File: src/rtl/lpc_host_pkg.sv
// ---------------------------------------------------------------------------
// lpc_host_pkg
// Shared constants for the LPC host cycle engine: START / CYCTYPE / SYNC
// nibble codes, response error codes, FSM state encoding and abort length.
// No ports; imported by lpc_host_xfer and lpc_host_wait_timer.
// ---------------------------------------------------------------------------
package lpc_host_pkg;

    typedef logic [3:0] lpc_state_t;
    typedef logic [1:0] lpc_err_t;

    // START nibbles
    localparam logic [3:0] START_TPM = 4'b0101;
    localparam logic [3:0] START_STD = 4'b0000;

    // SYNC nibbles driven by the peripheral
    localparam logic [3:0] SYNC_READY = 4'b0000;
    localparam logic [3:0] SYNC_SHORT = 4'b0101;
    localparam logic [3:0] SYNC_LONG  = 4'b0110;
    localparam logic [3:0] SYNC_ERR   = 4'b1010;

    // Idle / turnaround / abort drive value
    localparam logic [3:0] LAD_IDLE = 4'b1111;

    // Response error codes
    localparam lpc_err_t ERR_OK      = 2'b00;
    localparam lpc_err_t ERR_SYNC    = 2'b01;
    localparam lpc_err_t ERR_TIMEOUT = 2'b10;
    localparam lpc_err_t ERR_TAR     = 2'b11;

    // FSM state encoding (exported on state_o)
    localparam lpc_state_t ST_IDLE      = 4'd0;
    localparam lpc_state_t ST_START     = 4'd1;
    localparam lpc_state_t ST_CYCTYPE   = 4'd2;
    localparam lpc_state_t ST_ADDR      = 4'd3;
    localparam lpc_state_t ST_WDATA     = 4'd4;
    localparam lpc_state_t ST_TAR_H1    = 4'd5;
    localparam lpc_state_t ST_TAR_H2    = 4'd6;
    localparam lpc_state_t ST_SYNC      = 4'd7;
    localparam lpc_state_t ST_RDATA     = 4'd8;
    localparam lpc_state_t ST_TAR_P1    = 4'd9;
    localparam lpc_state_t ST_TAR_P2    = 4'd10;
    localparam lpc_state_t ST_GAP       = 4'd11;
    localparam lpc_state_t ST_ABORT     = 4'd12;
    localparam lpc_state_t ST_ABORT_END = 4'd13;
    localparam lpc_state_t ST_DONE      = 4'd14;

    // Clocks of LFRAME# low with LAD=1111 during an abort
    localparam int ABORT_LEN = 4;

    // CYCTYPE/DIR nibble: {0, mem, write, 0}
    function automatic logic [3:0] cyctype_nibble(input logic mem, input logic write);
        return {1'b0, mem, write, 1'b0};
    endfunction

endpackage

File: src/rtl/lpc_host_wait_timer.sv
// ---------------------------------------------------------------------------
// lpc_host_wait_timer
// Counts consecutive short (0101) or long (0110) SYNC wait nibbles. The run
// restarts whenever the wait code changes, and the count is cleared while
// en_i is low (i.e. outside the SYNC phase). timeout_o flags the nibble that
// would exceed SHORT_WAIT_MAX / LONG_WAIT_MAX consecutive waits, in the same
// clock it is sampled, so the FSM can abort without an extra wait cycle.
// Ports:
//   clk_i, nrst_i   clock, asynchronous active-low reset
//   en_i            SYNC phase active; code_i is sampled this clock
//   code_i          LAD nibble sampled from the peripheral
//   timeout_o       current nibble exceeds the wait budget
// ---------------------------------------------------------------------------
module lpc_host_wait_timer
    import lpc_host_pkg::*;
#(
    parameter int SHORT_WAIT_MAX = 8,
    parameter int LONG_WAIT_MAX  = 256
) (
    input  logic       clk_i,
    input  logic       nrst_i,
    input  logic       en_i,
    input  logic [3:0] code_i,
    output logic       timeout_o
);

    localparam int WAIT_MAX = (LONG_WAIT_MAX > SHORT_WAIT_MAX) ? LONG_WAIT_MAX : SHORT_WAIT_MAX;
    // Must hold WAIT_MAX+1, the value seen on the timing-out nibble
    localparam int CW = $clog2(WAIT_MAX + 2);

    logic [CW-1:0] cnt_q;
    logic [CW-1:0] cnt_d;
    logic [CW-1:0] cnt_inc_s;
    logic [3:0]    code_q;
    logic [3:0]    code_d;
    logic          is_short_s;
    logic          is_long_s;

    // Run-length of the current wait code and the timeout decision
    always_comb begin
        is_short_s = (code_i == SYNC_SHORT);
        is_long_s  = (code_i == SYNC_LONG);
        if ((code_i == code_q) && (cnt_q != '0)) begin
            cnt_inc_s = cnt_q + CW'(1);
        end else begin
            cnt_inc_s = CW'(1);
        end
        timeout_o = en_i && ((is_short_s && (cnt_inc_s > CW'(SHORT_WAIT_MAX))) ||
                             (is_long_s  && (cnt_inc_s > CW'(LONG_WAIT_MAX))));
        if (!en_i) begin
            cnt_d  = '0;
            code_d = SYNC_READY;
        end else if (is_short_s || is_long_s) begin
            cnt_d  = cnt_inc_s;
            code_d = code_i;
        end else begin
            cnt_d  = '0;
            code_d = code_i;
        end
    end

    // Wait counter and last-code registers
    always_ff @(posedge clk_i or negedge nrst_i) begin
        if (!nrst_i) begin
            cnt_q  <= '0;
            code_q <= SYNC_READY;
        end else begin
            cnt_q  <= cnt_d;
            code_q <= code_d;
        end
    end

endmodule

File: src/rtl/lpc_host_xfer.sv
// ---------------------------------------------------------------------------
// lpc_host_xfer
// LPC host cycle engine. Accepts a valid/ready request of 1..MAX_BYTES bytes
// and issues consecutive single-byte LPC I/O or memory cycles with an
// incrementing address, then returns a one-clock response with read data and
// an error code. All LPC pins are registered; their next values are decoded
// from the next-state values so each pin changes exactly on the state edge.
// Ports:
//   clk_i, nrst_i                 clock, asynchronous active-low reset
//   req_valid_i / req_ready_o     request handshake (ready only in IDLE)
//   req_write_i, req_mem_i,
//   req_tpm_i, req_addr_i,
//   req_len_i, req_wdata_i        request fields (len = bytes-1)
//   rsp_valid_o                   one-clock response pulse
//   rsp_rdata_o, rsp_err_o        response, held until next acceptance
//   busy_o, state_o               status / debug
//   lpc_lad_o, lpc_lad_oe_o,
//   lpc_lad_i                     LAD drive, enable and sampled value
//   lpc_lframe_o, lpc_lreset_o    LFRAME#, LRESET# (active low)
// ---------------------------------------------------------------------------
module lpc_host_xfer
    import lpc_host_pkg::*;
#(
    parameter int MEM_ADDR_NIBBLES = 8,
    parameter int IO_ADDR_NIBBLES  = 4,
    parameter int MAX_BYTES        = 4,
    parameter int SHORT_WAIT_MAX   = 8,
    parameter int LONG_WAIT_MAX    = 256,
    localparam int AW    = 4 * MEM_ADDR_NIBBLES,
    localparam int DW    = 8 * MAX_BYTES,
    localparam int LEN_W = (MAX_BYTES > 1) ? $clog2(MAX_BYTES) : 1
) (
    input  logic             clk_i,
    input  logic             nrst_i,
    input  logic             req_valid_i,
    output logic             req_ready_o,
    input  logic             req_write_i,
    input  logic             req_mem_i,
    input  logic             req_tpm_i,
    input  logic [AW-1:0]    req_addr_i,
    input  logic [LEN_W-1:0] req_len_i,
    input  logic [DW-1:0]    req_wdata_i,
    output logic             rsp_valid_o,
    output logic [DW-1:0]    rsp_rdata_o,
    output logic [1:0]       rsp_err_o,
    output logic             busy_o,
    output logic [3:0]       state_o,
    output logic [3:0]       lpc_lad_o,
    output logic             lpc_lad_oe_o,
    input  logic [3:0]       lpc_lad_i,
    output logic             lpc_lframe_o,
    output logic             lpc_lreset_o
);

    localparam int IO_W    = 4 * IO_ADDR_NIBBLES;
    localparam int NIB_MAX = (MEM_ADDR_NIBBLES > ABORT_LEN) ? MEM_ADDR_NIBBLES : ABORT_LEN;
    localparam int NIB_W   = $clog2(NIB_MAX);
    // I/O cycles increment and wrap only within the bits actually sent
    localparam logic [AW-1:0] IO_MASK = AW'((64'd1 << IO_W) - 64'd1);

    lpc_state_t       state_q, state_d;
    logic [NIB_W-1:0] nib_q, nib_d;
    logic [LEN_W-1:0] byte_q, byte_d;
    logic [LEN_W-1:0] len_q, len_d;
    logic [AW-1:0]    addr_q, addr_d;
    logic [DW-1:0]    wdata_q, wdata_d;
    logic             write_q, write_d;
    logic             mem_q, mem_d;
    logic             tpm_q, tpm_d;
    lpc_err_t         err_q, err_d;
    logic [DW-1:0]    rdata_q, rdata_d;

    logic [3:0]       lad_q, lad_d;
    logic             oe_q, oe_d;
    logic             lframe_q, lframe_d;
    logic             lreset_q;
    logic             ready_q;
    logic             rsp_valid_q;
    logic             busy_q;

    logic             sync_active_s;
    logic             wait_timeout_s;
    logic [AW-1:0]    addr_inc_s;
    logic [AW-1:0]    addr_next_s;
    logic [LEN_W+2:0] rd_shift_s;
    lpc_state_t       data_state_s;

    lpc_host_wait_timer #(
        .SHORT_WAIT_MAX (SHORT_WAIT_MAX),
        .LONG_WAIT_MAX  (LONG_WAIT_MAX)
    ) u_wait_timer (
        .clk_i     (clk_i),
        .nrst_i    (nrst_i),
        .en_i      (sync_active_s),
        .code_i    (lpc_lad_i),
        .timeout_o (wait_timeout_s)
    );

    // Helper values: address stepping, read-data nibble slot, post-SYNC state
    always_comb begin
        sync_active_s = (state_q == ST_SYNC);
        addr_inc_s    = addr_q + AW'(1);
        if (mem_q) begin
            addr_next_s = addr_inc_s;
        end else begin
            addr_next_s = (addr_q & ~IO_MASK) | (addr_inc_s & IO_MASK);
        end
        rd_shift_s = {byte_q, nib_q[0], 2'b00};
        if (write_q) begin
            data_state_s = ST_TAR_P1;
        end else begin
            data_state_s = ST_RDATA;
        end
    end

    // Next-state and datapath update
    always_comb begin
        state_d = state_q;
        nib_d   = nib_q;
        byte_d  = byte_q;
        len_d   = len_q;
        addr_d  = addr_q;
        wdata_d = wdata_q;
        write_d = write_q;
        mem_d   = mem_q;
        tpm_d   = tpm_q;
        err_d   = err_q;
        rdata_d = rdata_q;
        case (state_q)
            ST_IDLE: begin
                if (req_valid_i && ready_q) begin
                    state_d = ST_START;
                    nib_d   = '0;
                    byte_d  = '0;
                    len_d   = req_len_i;
                    addr_d  = req_addr_i;
                    wdata_d = req_wdata_i;
                    write_d = req_write_i;
                    mem_d   = req_mem_i;
                    tpm_d   = req_tpm_i;
                    err_d   = ERR_OK;
                    rdata_d = '0;
                end else begin
                    state_d = ST_IDLE;
                end
            end
            ST_START: state_d = ST_CYCTYPE;
            ST_CYCTYPE: begin
                state_d = ST_ADDR;
                if (mem_q) begin
                    nib_d = NIB_W'(MEM_ADDR_NIBBLES - 1);
                end else begin
                    nib_d = NIB_W'(IO_ADDR_NIBBLES - 1);
                end
            end
            ST_ADDR: begin
                if (nib_q == '0) begin
                    if (write_q) begin
                        state_d = ST_WDATA;
                    end else begin
                        state_d = ST_TAR_H1;
                    end
                end else begin
                    nib_d = nib_q - NIB_W'(1);
                end
            end
            ST_WDATA: begin
                if (nib_q[0]) begin
                    state_d = ST_TAR_H1;
                    nib_d   = '0;
                end else begin
                    nib_d = NIB_W'(1);
                end
            end
            ST_TAR_H1: state_d = ST_TAR_H2;
            ST_TAR_H2: state_d = ST_SYNC;
            ST_SYNC: begin
                nib_d = '0;
                case (lpc_lad_i)
                    SYNC_READY: state_d = data_state_s;
                    // Error SYNC still completes the data phase of this byte
                    SYNC_ERR: begin
                        err_d   = ERR_SYNC;
                        state_d = data_state_s;
                    end
                    SYNC_SHORT, SYNC_LONG: begin
                        if (wait_timeout_s) begin
                            err_d   = ERR_TIMEOUT;
                            state_d = ST_ABORT;
                        end else begin
                            state_d = ST_SYNC;
                        end
                    end
                    default: begin
                        err_d   = ERR_TIMEOUT;
                        state_d = ST_ABORT;
                    end
                endcase
            end
            ST_RDATA: begin
                rdata_d = (rdata_q & ~(DW'(4'hF) << rd_shift_s)) | (DW'(lpc_lad_i) << rd_shift_s);
                if (nib_q[0]) begin
                    state_d = ST_TAR_P1;
                    nib_d   = '0;
                end else begin
                    nib_d = NIB_W'(1);
                end
            end
            // Peripheral must release LAD to 1111; anything else is flagged, not aborted
            ST_TAR_P1: begin
                state_d = ST_TAR_P2;
                if (lpc_lad_i != LAD_IDLE) begin
                    err_d = ERR_TAR;
                end else begin
                    err_d = err_q;
                end
            end
            ST_TAR_P2: begin
                if ((err_q != ERR_OK) || (byte_q == len_q)) begin
                    state_d = ST_DONE;
                end else begin
                    state_d = ST_GAP;
                    byte_d  = byte_q + LEN_W'(1);
                    addr_d  = addr_next_s;
                end
            end
            ST_GAP: state_d = ST_START;
            ST_ABORT: begin
                if (nib_q == NIB_W'(ABORT_LEN - 1)) begin
                    state_d = ST_ABORT_END;
                    nib_d   = '0;
                end else begin
                    nib_d = nib_q + NIB_W'(1);
                end
            end
            ST_ABORT_END: state_d = ST_DONE;
            ST_DONE:      state_d = ST_IDLE;
            default:      state_d = ST_IDLE;
        endcase
    end

    // LAD / LFRAME# / OE decode for the state being entered
    always_comb begin
        lad_d    = LAD_IDLE;
        oe_d     = 1'b0;
        lframe_d = 1'b1;
        case (state_d)
            ST_START: begin
                lframe_d = 1'b0;
                oe_d     = 1'b1;
                if (tpm_d) begin
                    lad_d = START_TPM;
                end else begin
                    lad_d = START_STD;
                end
            end
            ST_CYCTYPE: begin
                oe_d  = 1'b1;
                lad_d = cyctype_nibble(mem_d, write_d);
            end
            ST_ADDR: begin
                oe_d  = 1'b1;
                lad_d = 4'(addr_d >> {nib_d, 2'b00});
            end
            ST_WDATA: begin
                oe_d  = 1'b1;
                lad_d = 4'(wdata_d >> {byte_d, nib_d[0], 2'b00});
            end
            ST_TAR_H1: begin
                oe_d  = 1'b1;
                lad_d = LAD_IDLE;
            end
            ST_ABORT: begin
                lframe_d = 1'b0;
                oe_d     = 1'b1;
                lad_d    = LAD_IDLE;
            end
            default: begin
                lad_d    = LAD_IDLE;
                oe_d     = 1'b0;
                lframe_d = 1'b1;
            end
        endcase
    end

    // State, datapath and registered output flops
    always_ff @(posedge clk_i or negedge nrst_i) begin
        if (!nrst_i) begin
            state_q     <= ST_IDLE;
            nib_q       <= '0;
            byte_q      <= '0;
            len_q       <= '0;
            addr_q      <= '0;
            wdata_q     <= '0;
            write_q     <= 1'b0;
            mem_q       <= 1'b0;
            tpm_q       <= 1'b0;
            err_q       <= ERR_OK;
            rdata_q     <= '0;
            lad_q       <= LAD_IDLE;
            oe_q        <= 1'b0;
            lframe_q    <= 1'b1;
            lreset_q    <= 1'b0;
            ready_q     <= 1'b0;
            rsp_valid_q <= 1'b0;
            busy_q      <= 1'b0;
        end else begin
            state_q     <= state_d;
            nib_q       <= nib_d;
            byte_q      <= byte_d;
            len_q       <= len_d;
            addr_q      <= addr_d;
            wdata_q     <= wdata_d;
            write_q     <= write_d;
            mem_q       <= mem_d;
            tpm_q       <= tpm_d;
            err_q       <= err_d;
            rdata_q     <= rdata_d;
            lad_q       <= lad_d;
            oe_q        <= oe_d;
            lframe_q    <= lframe_d;
            lreset_q    <= 1'b1;
            ready_q     <= (state_d == ST_IDLE);
            rsp_valid_q <= (state_d == ST_DONE);
            busy_q      <= (state_d != ST_IDLE);
        end
    end

    assign req_ready_o  = ready_q;
    assign rsp_valid_o  = rsp_valid_q;
    assign rsp_rdata_o  = rdata_q;
    assign rsp_err_o    = err_q;
    assign busy_o       = busy_q;
    assign state_o      = state_q;
    assign lpc_lad_o    = lad_q;
    assign lpc_lad_oe_o = oe_q;
    assign lpc_lframe_o = lframe_q;
    assign lpc_lreset_o = lreset_q;

endmodule

File: config.mk
export PLATFORM = ihp-sg13g2
export DESIGN_NAME = lpc_host_xfer
export DESIGN_NICKNAME = d
export VERILOG_FILES = /design/src/rtl/lpc_host_pkg.sv /design/src/rtl/lpc_host_wait_timer.sv /design/src/rtl/lpc_host_xfer.sv
export SDC_FILE = /design/constraint.sdc
export NUM_CORES = 1
export LEC_CHECK = 0
export BUFFER_PORTS_ARGS = -buffer_cell sg13g2_buf_1
export CAP_MARGIN = 25
export CORE_MARGIN = 22
export CORE_UTILIZATION = 58
export CTS_CLUSTER_SIZE = 8
export DETAILED_ROUTE_END_ITERATION = 16
export GPL_TIMING_DRIVEN = 0
export PLACE_DENSITY = 0.87
export SETUP_SLACK_MARGIN = 0.3
export SYNTH_ARGS = -nofsm -noshare
export SYNTH_HDL_FRONTEND = slang
export SYNTH_HIERARCHICAL = 1
export SYNTH_SLANG_ARGS = --single-unit
File: constraint.sdc
create_clock -name clk_i -period 2.45 [get_ports clk_i]
set_clock_uncertainty 0.05 [all_clocks]
set_input_delay 0.3675 -clock clk_i [delete_from_list [all_inputs] [get_ports clk_i]]
set_output_delay 0.3675 -clock clk_i [all_outputs]
set_load 0.02 [all_outputs]
After elaboration in Yosys (flattened, before gate mapping)
Index checks and enable logic that the tools add are counted.
{"block": "totals", "n_memories": 0, "regBits": 135, "mem_bits_ro": 0, "ram_bits": 0, "latch_bits": 0}
{"block": "op_classes", "order_cmp": 2, "bitwise_logic": 4, "reduce_logical": 25, "n_div": 0, "n_mul": 0, "n_shift": 4, "n_eq_ne": 31, "add_sub_neg": 5, "mux": 47}
{"operator": "$mux 32", "count": 6}
{"operator": "$pmux 32 s2", "count": 2}
{"operator": "$shr 32x5->4", "count": 2}
{"operator": "$pmux 4 s14", "count": 1}
{"operator": "$eq 4x4->1 const B", "count": 9}
{"operator": "$add 32x1->32 const B", "count": 1}
{"operator": "$and 32x32->32", "count": 1}
{"operator": "$eq 4x3->1 const B", "count": 8}
{"operator": "$not 32->32", "count": 1}
{"operator": "$or 32x16->32", "count": 1}
{"operator": "$or 32x32->32", "count": 1}
{"operator": "$shl 4x5->32", "count": 1}
{"operator": "$shl 4x5->32 const A", "count": 1}
{"operator": "$mux 9", "count": 3}
{"operator": "$mux 4", "count": 6}
{"operator": "$mux 3", "count": 6}
{"operator": "$pmux 3 s6", "count": 1}
{"operator": "$eq 4x2->1 const B", "count": 4}
{"operator": "$pmux 4 s4", "count": 1}
{"operator": "$logic_not 4->1", "count": 3}
{"operator": "$mux 1", "count": 12}
{"operator": "$pmux 2 s3", "count": 2}
{"operator": "$mux 2", "count": 5}
{"operator": "$add 9x1->9 const B", "count": 1}
{"operator": "25 further kinds", "count": 39}

Depth between registers and ports, before layout
Gate-level depths: netlist (run 1).
{"block": "depth", "ltp_word": 13, "depth_mapped": 18, "ltp_nobuf": 15}

By module
Netlist (run 1), hierarchy kept.
{"mod": "lpc_host_xfer", "n_inst": 1, "area_each_um2": 12557.3, "cells_per_inst": 737, "seq_area_each_um2": 5976.6}
{"mod": "lpc_host_wait_timer", "n_inst": 1, "area_each_um2": 1232.0, "cells_per_inst": 70, "seq_area_each_um2": 636.9}

Worst setup path before layout (run 1)
Ideal clock, no wire load.
{"block": "synth_path", "path_type": "register -> register", "start": "register state_q[1], in the netlist state_o[1]", "end": "register lad_q[3], in the netlist lpc_lad_o[3]", "arrival_ns": 2.094, "path_slack_ns": 0.163, "path_stages_with_launch": 18, "setup_ns": 0.143, "synth_period_minus_slack_ns": 2.287, "required_time_ns": 2.257, "n_path_buf": 3, "path_cell_list": "dfrbpq_1 buf_4 buf_1 nand2_1 nand2b_1 inv_1 and2_1 nor2b_1 nand3_1 a221oi_1 nor2_1 nand3_1 nor2_1 nor4_1 nand3b_1 buf_4 nor3_1 a221oi_1"}
{"block": "synth_via", "elab_chain_cells": 7, "word_cells_on_any_way": 34, "classes_between": "eq/ne: 17; shift: 2; mux: 12; reduce/logical: 3"}
{"item": "start: declaration", "line_no": "lpc_host_xfer.sv:61", "text": "lpc_state_t state_q, state_d;"}
{"item": "start signal: assignment", "line_no": "lpc_host_xfer.sv:308", "text": "state_q <= state_d;"}
{"item": "$eq 4x3->1 (*)", "line_no": "lpc_host_xfer.sv:101", "text": "sync_active_s = (state_q == ST_SYNC);"}
{"item": "via sync_active_s", "line_no": "lpc_host_xfer.sv:81", "text": "logic sync_active_s;"}
{"item": "$logic_and 1x1->1 (*)", "line_no": "lpc_host_wait_timer.sv:48", "text": "timeout_o = en_i && ((is_short_s && (cnt_inc_s > CW'(SHORT_WAIT_MAX))) ||"}
{"item": "via wait_timeout_s", "line_no": "lpc_host_xfer.sv:82", "text": "logic wait_timeout_s;"}
{"item": "$mux 4 (*)", "line_no": "lpc_host_xfer.sv:187", "text": "if (wait_timeout_s) begin"}
{"item": "$pmux 4 s2 (*)", "line_no": "lpc_host_xfer.sv:179", "text": "case (lpc_lad_i)"}
{"item": "$pmux 4 s14 (*)", "line_no": "lpc_host_xfer.sv:129", "text": "case (state_q)"}
{"item": "via state_d[0]", "line_no": "lpc_host_xfer.sv:61"}
{"item": "$eq 4x3->1, or another cell as far along", "line_no": "lpc_host_xfer.sv:247", "text": "case (state_d)"}
{"item": "$pmux 4 s4 (*)", "line_no": "lpc_host_xfer.sv:247"}
{"item": "end signal: assignment", "line_no": "lpc_host_xfer.sv:319", "text": "lad_q <= lad_d;"}
{"item": "end: declaration", "line_no": "lpc_host_xfer.sv:73", "text": "logic [3:0] lad_q, lad_d;"}
The timed path passes the listed nets; every way through them passes the cells marked *.
A chain may end at the register's enable or synchronous reset.

Worst setup path after layout (run 1)
{"block": "layout_path", "start": "register state_q[2], in the netlist state_o[2]", "end": "register lframe_q, in the netlist lpc_lframe_o"}
{"block": "layout_via", "elab_chain_cells": 8, "word_cells_on_any_way": 26, "classes_between": "eq/ne: 15; mux: 8; reduce/logical: 3"}
{"item": "$eq 4x3->1 (*)", "line_no": "lpc_host_xfer.sv:101"}
{"item": "via sync_active_s", "line_no": "lpc_host_xfer.sv:81"}
{"item": "$logic_and 1x1->1", "line_no": "lpc_host_wait_timer.sv:48"}
{"item": "$mux 4", "line_no": "lpc_host_xfer.sv:187"}
{"item": "$pmux 4 s2", "line_no": "lpc_host_xfer.sv:179"}
{"item": "$pmux 4 s14 (*)", "line_no": "lpc_host_xfer.sv:129"}
{"item": "via state_d[3]", "line_no": "lpc_host_xfer.sv:61"}
{"item": "$eq 4x4->1 / $eq 4x1->1 (equally long branches)", "line_no": "lpc_host_xfer.sv:247"}
{"item": "$reduce_or 2->1 (no source line) (*)"}
{"item": "$mux 1 (*)", "line_no": "lpc_host_xfer.sv:247"}
{"item": "end signal: assignment", "line_no": "lpc_host_xfer.sv:321", "text": "lframe_q <= lframe_d;"}
{"item": "end: declaration", "line_no": "lpc_host_xfer.sv:75", "text": "logic lframe_q, lframe_d;"}
Marks and branches as above.

==> results.md, run 1 <==
- Setup WS post-layout: -0.271 ns
- Compound-cell area share of the yosys netlist: 10.3%
- Pwr Total: around 11000 uW
- Endpoint, Worst Hold: addr_q[31]
- Reg-to-reg slack, setup: -0.27 ns
- WHS: 0.119 ns
- Hold_buf cts: 0
- Vias per Instance: 7.12
- Worst-path clk slew: 0.03 ns
- Routed len/inst: around 35 um
- Metal2 wire length: 19200 um
- Hold Path Stages: 3
- Metal3 WL: 15600 um
- Clock latency on the worst-skew pair: 0.39 ns
- Worst EP required: 2.66 ns
- Total Routed Length: ~40000 um
- Failing checks: max-fanout violations, negative setup slack
- Top Layer Used: Metal5
- HP Class: in -> reg
- Vias: roughly 8100
- Ant. Diodes: 0
- R2R Path End: lpc_lframe_o
- WS Path Type: reg -> reg
- Die width: 198 um
- # DRC: 0
- CP most frequent cell: buf_1
- Largest family of logic cells by synthesized area: simple AND/OR/NAND/NOR gates
- Max-fanout violation count: 1
- Max cap viols: 0
- Post-synthesis mux area share: 10.6%
- Setup tns final: -1.45 ns
- Detailed placement HPWL: 25100 um
- Final setup vio count: 11
- CP top delay family: buffers and inverters
- Synthesized flop and latch total: 135
- Routed wl Metal4: about 4500 um
- Largest net degree at the start of global routing: 17
- Pre-CTS WS: -0.402 ns
- Cell taking the most area after synthesis: dfrbpq_1
- Tapcell Cnt: 0
- # IOs: 124
- # rows: 40
- Worst R2R Start: state_o[2]
- Final min period: around 2.7 ns
- CTS Buf Count: 49
- First-pass GRT wire length: between 50000 and 60000 um
- Root Driver: buf_8
- Initial Utilization: between 50 and 60%
- Global router's overall resource usage: 12.4%
- Worst vdd ir: 10.4 mV
- Die area: 39300 um^2
- Chip height: 198 um
- Slowest cell on crit path: dfrbpq_2
- Core ar.: 23300 um^2
- Crit path max fanout: 4
- Post-Syn Nets: 883
- Crit path buf inv count: 26
- Bufs on Longest Clock Path: 3
- CTS tree: built
- Min-delay src: req_addr_i[31]
- First-pass iteration count of the detailed router: 5
- CP startpoint kind: flip-flop
- Crit share post-route: 111%
- Actual slew at the worst max-slew pin: 0.371 ns
- Iter 0 DRT Violations: 904
- Syn avg cell area: ~17 um^2
- DP Area: 15100 um^2
- Port bufs: 123
- Simple-gate portion of the synthesized area: between 20% and 30%
- Fraction of layout cells with a size suffix above 1: 14.2%
- Share of the synthesized area in the top cell type: between 40% and 50%
- CP peak stage delay: 0.19 ns
- Max Fclk: 0.367 GHz
- Worst EP arrival: 2.93 ns
- Most common cell after layout, fill and taps aside: buf_1
- Worst rel slew slack: 85.2%
- Cells after Synth: 807
- Ys Warns: 4
- Reg2Reg Depth: 32
- Fin area: 17900 um^2
- Routability Congestion: between 0.5 and 0.6
- Seq/Total Area, Yosys: 48.0%
- Clock Sink Count: approximately 140
- Area Overhead vs Synth: 30.1%
- Outcome: finished, violations left
- RSZ-0062 raised after global routing: yes
- Final ANT Viol Nets: 0
- Total grt overflow: 0
- Final Hold Viols: 0
- Vias in the first global route: ~7400
- Distinct cells, synth: 39
- Most frequent cells in the layout: 258 x buf_1, 132 x dfrbpq_1, 87 x nand2_1, 67 x o21ai_1, 58 x mux2_1
- Initial antenna violation count: 0
- H-tree Lvls: 5
- Setup crit end kind: flip-flop
- Nets: approximately 1200
- Ranking of synthesized cells by area: dfrbpq_1 48%, mux2_1 7.6%, nand2_1 4.7%, o21ai_1 4.4%, a21oi_1 2.7%
- Mapped cell area: 13800 um^2
- LEAKAGE: 0.496 uW
- Pwr per Cell Area: 635 nW/um^2
- Fin. max-slew vios: 0
- Xor/xnor share of the synthesized area: 1.58%
[area by class of cell]
class                      instances  area [um^2]
sequential                       135         6620
inverter                          44          245
buffer                            53          731
tie                                1         7.26
fill                             876         5350
multi-input combinational        574         6450
clock buffer                      49         1500
timing repair buffer             273         2350
clock inverter                     7         38.1
[cell usage after synthesis (all sizes together)]
library cell / count
a21o: 16
a21oi: 41
a221oi: 13
a22oi: 4
and2: 22
and3: 8
and4: 10
buf: 53
dfrbpq: 135
inv: 44
mux2: 61
mux4: 9
nand2: 91
nand2b: 23
nand3: 38
nand3b: 6
nand4: 28
nor2: 45
nor2b: 12
nor3: 23
nor4: 25
o21ai: 67
or2: 10
or3: 4
or4: 3
tiehi: 1
xnor2: 3
xor2: 12
[through the flow]
stage	utilization (%)	instances
finish	77.0	1136
floorplan	-	807
CTS	74.4	1096
global placement	63.1	930
detailed placement	64.8	987
global route	77.0	1136
[layer usage]
layer   track usage [%]  vias to the layer above
Metal1                -                     3617
Metal2             32.2                     3801
Metal3             18.1                      634
Metal4             1.07                       32
Metal5                0                        -
[flip-flops by register name, indices dropped and copies added, names as in the netlist, 2 cells and up]
signal               flops
u_wait_timer/code_q      4
wdata_q                 32
rsp_rdata_o             32
addr_q                  32
u_wait_timer/cnt_q       9
len_q                    2
byte_q                   2
rsp_err_o                2
lpc_lad_o                4
state_o                  4
nib_q                    3
[report_power, final]
part           internal, uW  total (uW)  switching (uW)
registers              4110        4440             333
clock network          1940        2800             854
logic                  1920        4160            2240
total                  7970       11400            3430
[tightest hold or removal path: cells and delay by family]
family | cells | cell delay (ns)
AO/OA/AOI/OAI | 1 | 0.05
buffers and inverters | 2 | 0.08
[what timing repair did]
action | CTS | global route
endpoints found under the setup margin | 42 | 14
setup buffers | 53 | 40
resized for setup | 53 | 49
pin swaps | 14 | 16
[worst max-delay path by stage]
stage	startpoint	endpoint	cells after the start
detailed placement	req_valid_i	lpc_lad_o[0]	13
global route	state_o[1]	lpc_lframe_o	32
floorplan	state_o[1]	lpc_lad_o[3]	17
finish	state_o[2]	lpc_lframe_o	32
global placement	nrst_i	rsp_rdata_o[24]	1
CTS	state_o[2]	lpc_lad_o[1]	19
[kinds of logic after synthesis]
| logic type | Yosys count |
|---|---|
| AO/OA/AOI/OAI | 141 |
| buffers and inverters | 97 |
| other | 1 |
| XOR/XNOR | 15 |
| AND/OR/NAND/NOR | 348 |
| flip-flops | 135 |
| multiplexers | 70 |
(Power assumes the default switching activity.)
==> run 2, diff against run 1 <==
--- a/config.mk
+++ b/config.mk
@@ -7,8 +7,10 @@
 export LEC_CHECK = 0
 export BUFFER_PORTS_ARGS = -buffer_cell sg13g2_buf_1
 export CAP_MARGIN = 25
+export CELL_PAD_IN_SITES_DETAIL_PLACEMENT = 2
+export CELL_PAD_IN_SITES_GLOBAL_PLACEMENT = 2
 export CORE_MARGIN = 22
-export CORE_UTILIZATION = 58
+export CORE_UTILIZATION = 39
 export CTS_CLUSTER_SIZE = 8
 export DETAILED_ROUTE_END_ITERATION = 16
 export GPL_TIMING_DRIVEN = 0
==> run 2 against run 1 <==
  * First-iteration DRC count fell by 33%
  * Total power grew 3.6%
  * Via count about the same
  * Critical endpoint is now u_wait_timer/code_q[2]
  * Setup slack worse by 0.18 ns
  * The run still ends with max-fanout violations, negative setup slack unresolved
==> results.md, run 2 (synthesis gave the netlist of run 1 again) <==
- Outcome: finished, violations left
- Failing checks: max-fanout violations, negative setup slack
- Nets: 1206
- Max Fclk: 0.344 GHz
- Top Layer Used: Metal4
- Total grt overflow: 0
- Max cap viols: 0
- Largest net degree at the start of global routing: 17
- RSZ-0062 raised after global routing: yes
- Die area: 53800 um^2
- CP most frequent cell: buf_8
- CTS Buf Count: 49
- Setup crit end kind: flip-flop
- Chip height: 232 um
- Routability Congestion: between 0.5 and 0.6
- Final ANT Viol Nets: 0
- First-pass iteration count of the detailed router: 4
- Total Routed Length: 49300 um
- # DRC: 0
- Ant. Diodes: 0
- Setup WS post-layout: -0.456 ns
- Routed wl Metal4: 2770 um
- Total placed cells including tap cells: 987
- Bufs on Longest Clock Path: 3
- Die width: 232 um
- Fin area: 18300 um^2
- Actual slew at the worst max-slew pin: roughly 0.38 ns
- Metal3 WL: roughly 19000 um
- CP startpoint kind: flip-flop
- Vias per Instance: between 7 and 8
- Clock Sink Count: ~140
- Worst vdd ir: 13.3 mV
- HP Class: in -> reg
- Worst rel slew slack: 84.7%
- Pwr per Cell Area: 646 nW/um^2
- Pre-CTS WS: -0.620 ns
- Iter 0 DRT Violations: 607
- Routed len/inst: 43.4 um
- Global router's overall resource usage: 11.6%
- Pwr Total: roughly 12000 uW
- Most common cell after layout, fill and taps aside: buf_1
- WS Path Type: reg -> reg
- Vias: 8081
- Tapcell Cnt: 0
- Port bufs: 123
- Crit share post-route: 119%
- Slowest cell on crit path: dfrbpq_2
- # IOs: between 100 and 150
- Crit path max fanout: 3
- H-tree Lvls: 5
- Metal2 wire length: ~27000 um
- Worst EP required: 2.66 ns
- CTS tree: built
- Vias in the first global route: approximately 8200
- Most frequent cells in the layout: 227 x buf_1, 131 x dfrbpq_1, 87 x nand2_1, 79 x buf_8, 67 x o21ai_1
- Final setup vio count: 17
- Root Driver: buf_8
- First-pass GRT wire length: 69400 um
- CP peak stage delay: roughly 0.19 ns
- Fraction of layout cells with a size suffix above 1: 17.1%
- Max-fanout violation count: 1
- Detailed placement HPWL: 29700 um
- Fin. max-slew vios: 0
- Worst EP arrival: ~3.1 ns
- Final min period: between 2 and 3 ns
- LEAKAGE: between 1 and 1.5 uW
- Initial Utilization: 39.7%
- WHS: 0.122 ns
- Hold_buf cts: 0
- Initial antenna violation count: 0
- Core ar.: 34800 um^2
- Clock latency on the worst-skew pair: roughly 0.4 ns
- DP Area: 15100 um^2
- Area Overhead vs Synth: 32.6%
- Final Hold Viols: 0
- Worst-path clk slew: 0.03 ns
- Non-filler cells, final: about 1100
- # rows: 49
run 2: through the flow:
| stage | setup TNS (ns) | utilization, % |
|---|---|---|
| after floorplan | 0 | - |
| after global placement | -200.71 | 42.3 |
| after detailed placement | -4.33 | 43.5 |
| after CTS | 0 | 50.9 |
| after global routing | -5.91 | 52.6 |
| final | -3.37 | 52.6 |
run 2: path summary, 6_finish.rpt:
path / startpoint / endpoint / slack (ns) / depth (start not counted)
worst min register to register: rsp_rdata_o[16] / rsp_rdata_o[16] / 0.24 / 2
worst max-delay path: state_o[2] / u_wait_timer/code_q[2] / -0.46 / 34
worst max register to register: state_o[2] / u_wait_timer/code_q[2] / -0.46 / 34
max in group asynchronous: nrst_i / rsp_rdata_o[23] / 1.15 / 5
worst min-delay path: req_addr_i[27] / addr_q[27] / 0.12 / 3
min in group asynchronous: nrst_i / addr_q[23] / 0.54 / 3
run 2: repair_timing:
action                     CTS  global route
setup endpoints to repair   47            26
pin swaps                   24            15
setup buffers               82            10
resized for setup           72            69
run 2: layout make-up:
cell class                      count  area, um^2
Fill cell                        2135       16500
Sequential cell                   135        6620
Clock buffer                       49        1500
Clock inverter                      7        38.1
Inverter                           44         249
Buffer                             53         748
Timing Repair Buffer              272        2670
Tie cell                            1        7.26
Multi-Input combinational cell    574        6450
run 2: worst max-delay path: cells and delay by family (launching register included):
kind | cells | cell delay, ns
flip-flops | 1 | 0.19
buffers and inverters | 31 | 2.15
AND/OR/NAND/NOR | 3 | 0.39
run 2: report_power, final:
group          switching (uW)  internal [uW]
Clock                     912           1940
Combinational            2500           1990
Sequential                348           4110
run 2: routing by layer:
metal	up-vias	global-route usage, %
Metal5	-	0
Metal4	0	0.600
Metal3	340	15.9
Metal2	4114	32.0
Metal1	3627	-
==> run 3, diff against run 2 <==
--- a/config.mk
+++ b/config.mk
@@ -10,11 +10,12 @@
 export CELL_PAD_IN_SITES_DETAIL_PLACEMENT = 2
 export CELL_PAD_IN_SITES_GLOBAL_PLACEMENT = 2
 export CORE_MARGIN = 22
-export CORE_UTILIZATION = 39
-export CTS_CLUSTER_SIZE = 8
+export CORE_UTILIZATION = 42
+export CTS_CLUSTER_SIZE = 5
 export DETAILED_ROUTE_END_ITERATION = 16
+export GPL_ROUTABILITY_DRIVEN = 0
 export GPL_TIMING_DRIVEN = 0
-export PLACE_DENSITY = 0.87
+export PLACE_DENSITY = 0.92
 export SETUP_SLACK_MARGIN = 0.3
 export SYNTH_ARGS = -nofsm -noshare
 export SYNTH_HDL_FRONTEND = slang
==> constraint.sdc (replaced) <==
create_clock -name clk_i -period 3.4 [get_ports clk_i]
set_clock_uncertainty 0.05 [all_clocks]
set_input_delay 0.51 -clock clk_i [delete_from_list [all_inputs] [get_ports clk_i]]
set_output_delay 0.51 -clock clk_i [all_outputs]
set_load 0.02 [all_outputs]
==> run 3 against run 2 <==
  * The flow finishes with violations (max-fanout violations)
  * Non-clock buffer count fell by 89
  * First-iteration DRC count shrank 2.5%
  * Final area down 8.7%
  * Critical path type unchanged
  * Largest cell class unchanged
==> results.md, run 3 (synthesis gave the netlist of run 1 again) <==
- Routed len/inst: 42.2 um
- Critical-path cell list: buf_4, nor4_2, and2_1, buf_8, buf_1, buf_8, buf_1, buf_1, buf_2, mux2_1, mux4_1, mux2_1, a221oi_1
- Core ar.: about 32000 um^2
- Outcome: finished, violations left
- Tapcell Cnt: 0
- CP most frequent cell: buf_1
- Worst rel slew slack: 82.9%
- CTS tree: built
- Vias in the first global route: 7943
- Worst vdd ir: 8.63 mV
- # DRC: 0
- Worst EP arrival: 3.02 ns
- Pwr per Cell Area: 473 nW/um^2
- CP top delay family: buffers and inverters
- Final ANT Viol Nets: 0
- # rows: 47
- HP Class: reg -> reg
- Fin area: 16700 um^2
- Hold_buf cts: 0
- Bufs on Longest Clock Path: 3
- Clock latency on the worst-skew pair: 0.38 ns
- Port bufs: approximately 120
- Max-fanout violation count: 1
- First-pass iteration count of the detailed router: 4
- LEAKAGE: roughly 1.1 uW
- Largest net degree at the start of global routing: 17
- Initial antenna violation count: 0
- H-tree Lvls: 5
- Final Hold Viols: 0
- Actual slew at the worst max-slew pin: 0.428 ns
- Ant. Diodes: 0
- Crit path max fanout: 8
- Pre-CTS WS: about 0.25 ns
- CTS Buf Count: 49
- Clock Sink Count: between 100 and 150
- WHS: 0.235 ns
- Vias per Instance: 7.25
- Slowest cell on crit path: buf_1
- Fraction of layout cells with a size suffix above 1: 9.46%
- Total Routed Length: 44200 um
- Nets: 1117
- Failing checks: max-fanout violations
- RSZ-0062 raised after global routing: no
- # IOs: 124
- Crit share post-route: 84.7%
- Setup crit end kind: flip-flop
- Vias: 7581
- Root Driver: buf_8
- Area Overhead vs Synth: 21.1%
- Initial Utilization: 42.9%
- DP Area: 15100 um^2
- Max Fclk: 0.347 GHz
- CP startpoint kind: flip-flop
- Max cap viols: 0
- Most common cell after layout, fill and taps aside: buf_1
- Die area: between 50000 and 60000 um^2
- Total grt overflow: 0
- WS Path Type: reg -> reg
- Chip height: 225 um
- First-pass GRT wire length: 64900 um
- CP peak stage delay: roughly 0.25 ns
- Worst EP required: 3.54 ns
- Fin. max-slew vios: 0
- Crit path buf inv count: 7
- Worst-path clk slew: 0.03 ns
- Final setup vio count: 0
- Most frequent cells in the layout: 205 x buf_1, 135 x dfrbpq_1, 89 x nand2_1, 67 x o21ai_1, 58 x mux2_1
- Detailed placement HPWL: around 30000 um
- Iter 0 DRT Violations: slightly below 600
- Die width: 225 um
- Setup WS post-layout: 0.522 ns
- Global router's overall resource usage: 11.5%
- Final min period: between 2 and 3 ns
==> run 3: cell count changes in the layout (fill, tap and decap cells not counted), sizes merged <==
cell,delta
buf,-89
==> run 3: worst register-to-register path, stage delays in order (launching register included) <==
cell and delay [ns]:
dfrbpq_1 0.18, buf_4 0.10, nor4_2 0.21, and2_1 0.16
buf_8 0.08, buf_1 0.25, buf_8 0.16, buf_1 0.25
buf_1 0.22, buf_2 0.21, mux2_1 0.24, mux4_1 0.21
mux2_1 0.16, a221oi_1 0.23
==> run 3: repair_timing <==
action / 4_1_cts / 5_1_grt
endpoints found under the setup margin: 4 / 5
gates cloned: 0 / 0
setup buffers: 0 / 4
pin swaps: 0 / 1
resized for setup: 2 / 7
==> run 3: path summary, 6_finish.rpt <==
kind	from	slack, ns	endpoint	cells past startpoint
max	state_o[1]	0.52	lpc_lad_o[1]	13
min	rsp_rdata_o[12]	0.24	rsp_rdata_o[12]	2
max reg2reg	state_o[1]	0.52	lpc_lad_o[1]	13
min reg2reg	rsp_rdata_o[12]	0.24	rsp_rdata_o[12]	2
max in group asynchronous	nrst_i	1.94	u_wait_timer/cnt_q[4]	5
min in group asynchronous	nrst_i	0.71	addr_q[23]	3
==> run 3: through the flow <==
stage | TNS [ns] | utilization, % | instances | power, uW
2_1_floorplan | 0 | - | 807 | 4780
3_3_place_gp | -86.21 | 45.7 | 930 | 5480
3_5_place_dp | 0 | 46.9 | 986 | 5660
4_1_cts | 0 | 51.8 | 1042 | 7830
5_1_grt | 0 | 51.9 | 1046 | 8200
6_report | 0 | 51.9 | 1046 | 7900
==> run 3: power breakdown <==
group          internal [uW]  total [uW]  switching [uW]
logic                   1050        2650            1600
registers               2960        3220             260
clock network           1400        2040             636
total                   5400        7900            2500
==> run 3: area by class of cell <==
class | instances | area, um^2
inverters | 44 | 243
flip-flops and latches | 135 | 6610
tie cells | 1 | 7.26
clock buffers | 49 | 1500
repair buffers | 183 | 1340
multi-input cells | 574 | 6330
plain buffers | 53 | 621
clock inverters | 7 | 38.1
fillers | 1973 | 15500
==> run 3: per-layer routing <==
layer / up-vias / global-route usage [%] / routed length, um
Metal1: 3445 / - / -
Metal2: 3833 / 30.9 / 24600
Metal3: 299 / 15.9 / 17200
Metal4: 4 / 0.816 / 2350
Metal5: - / 0 / 36
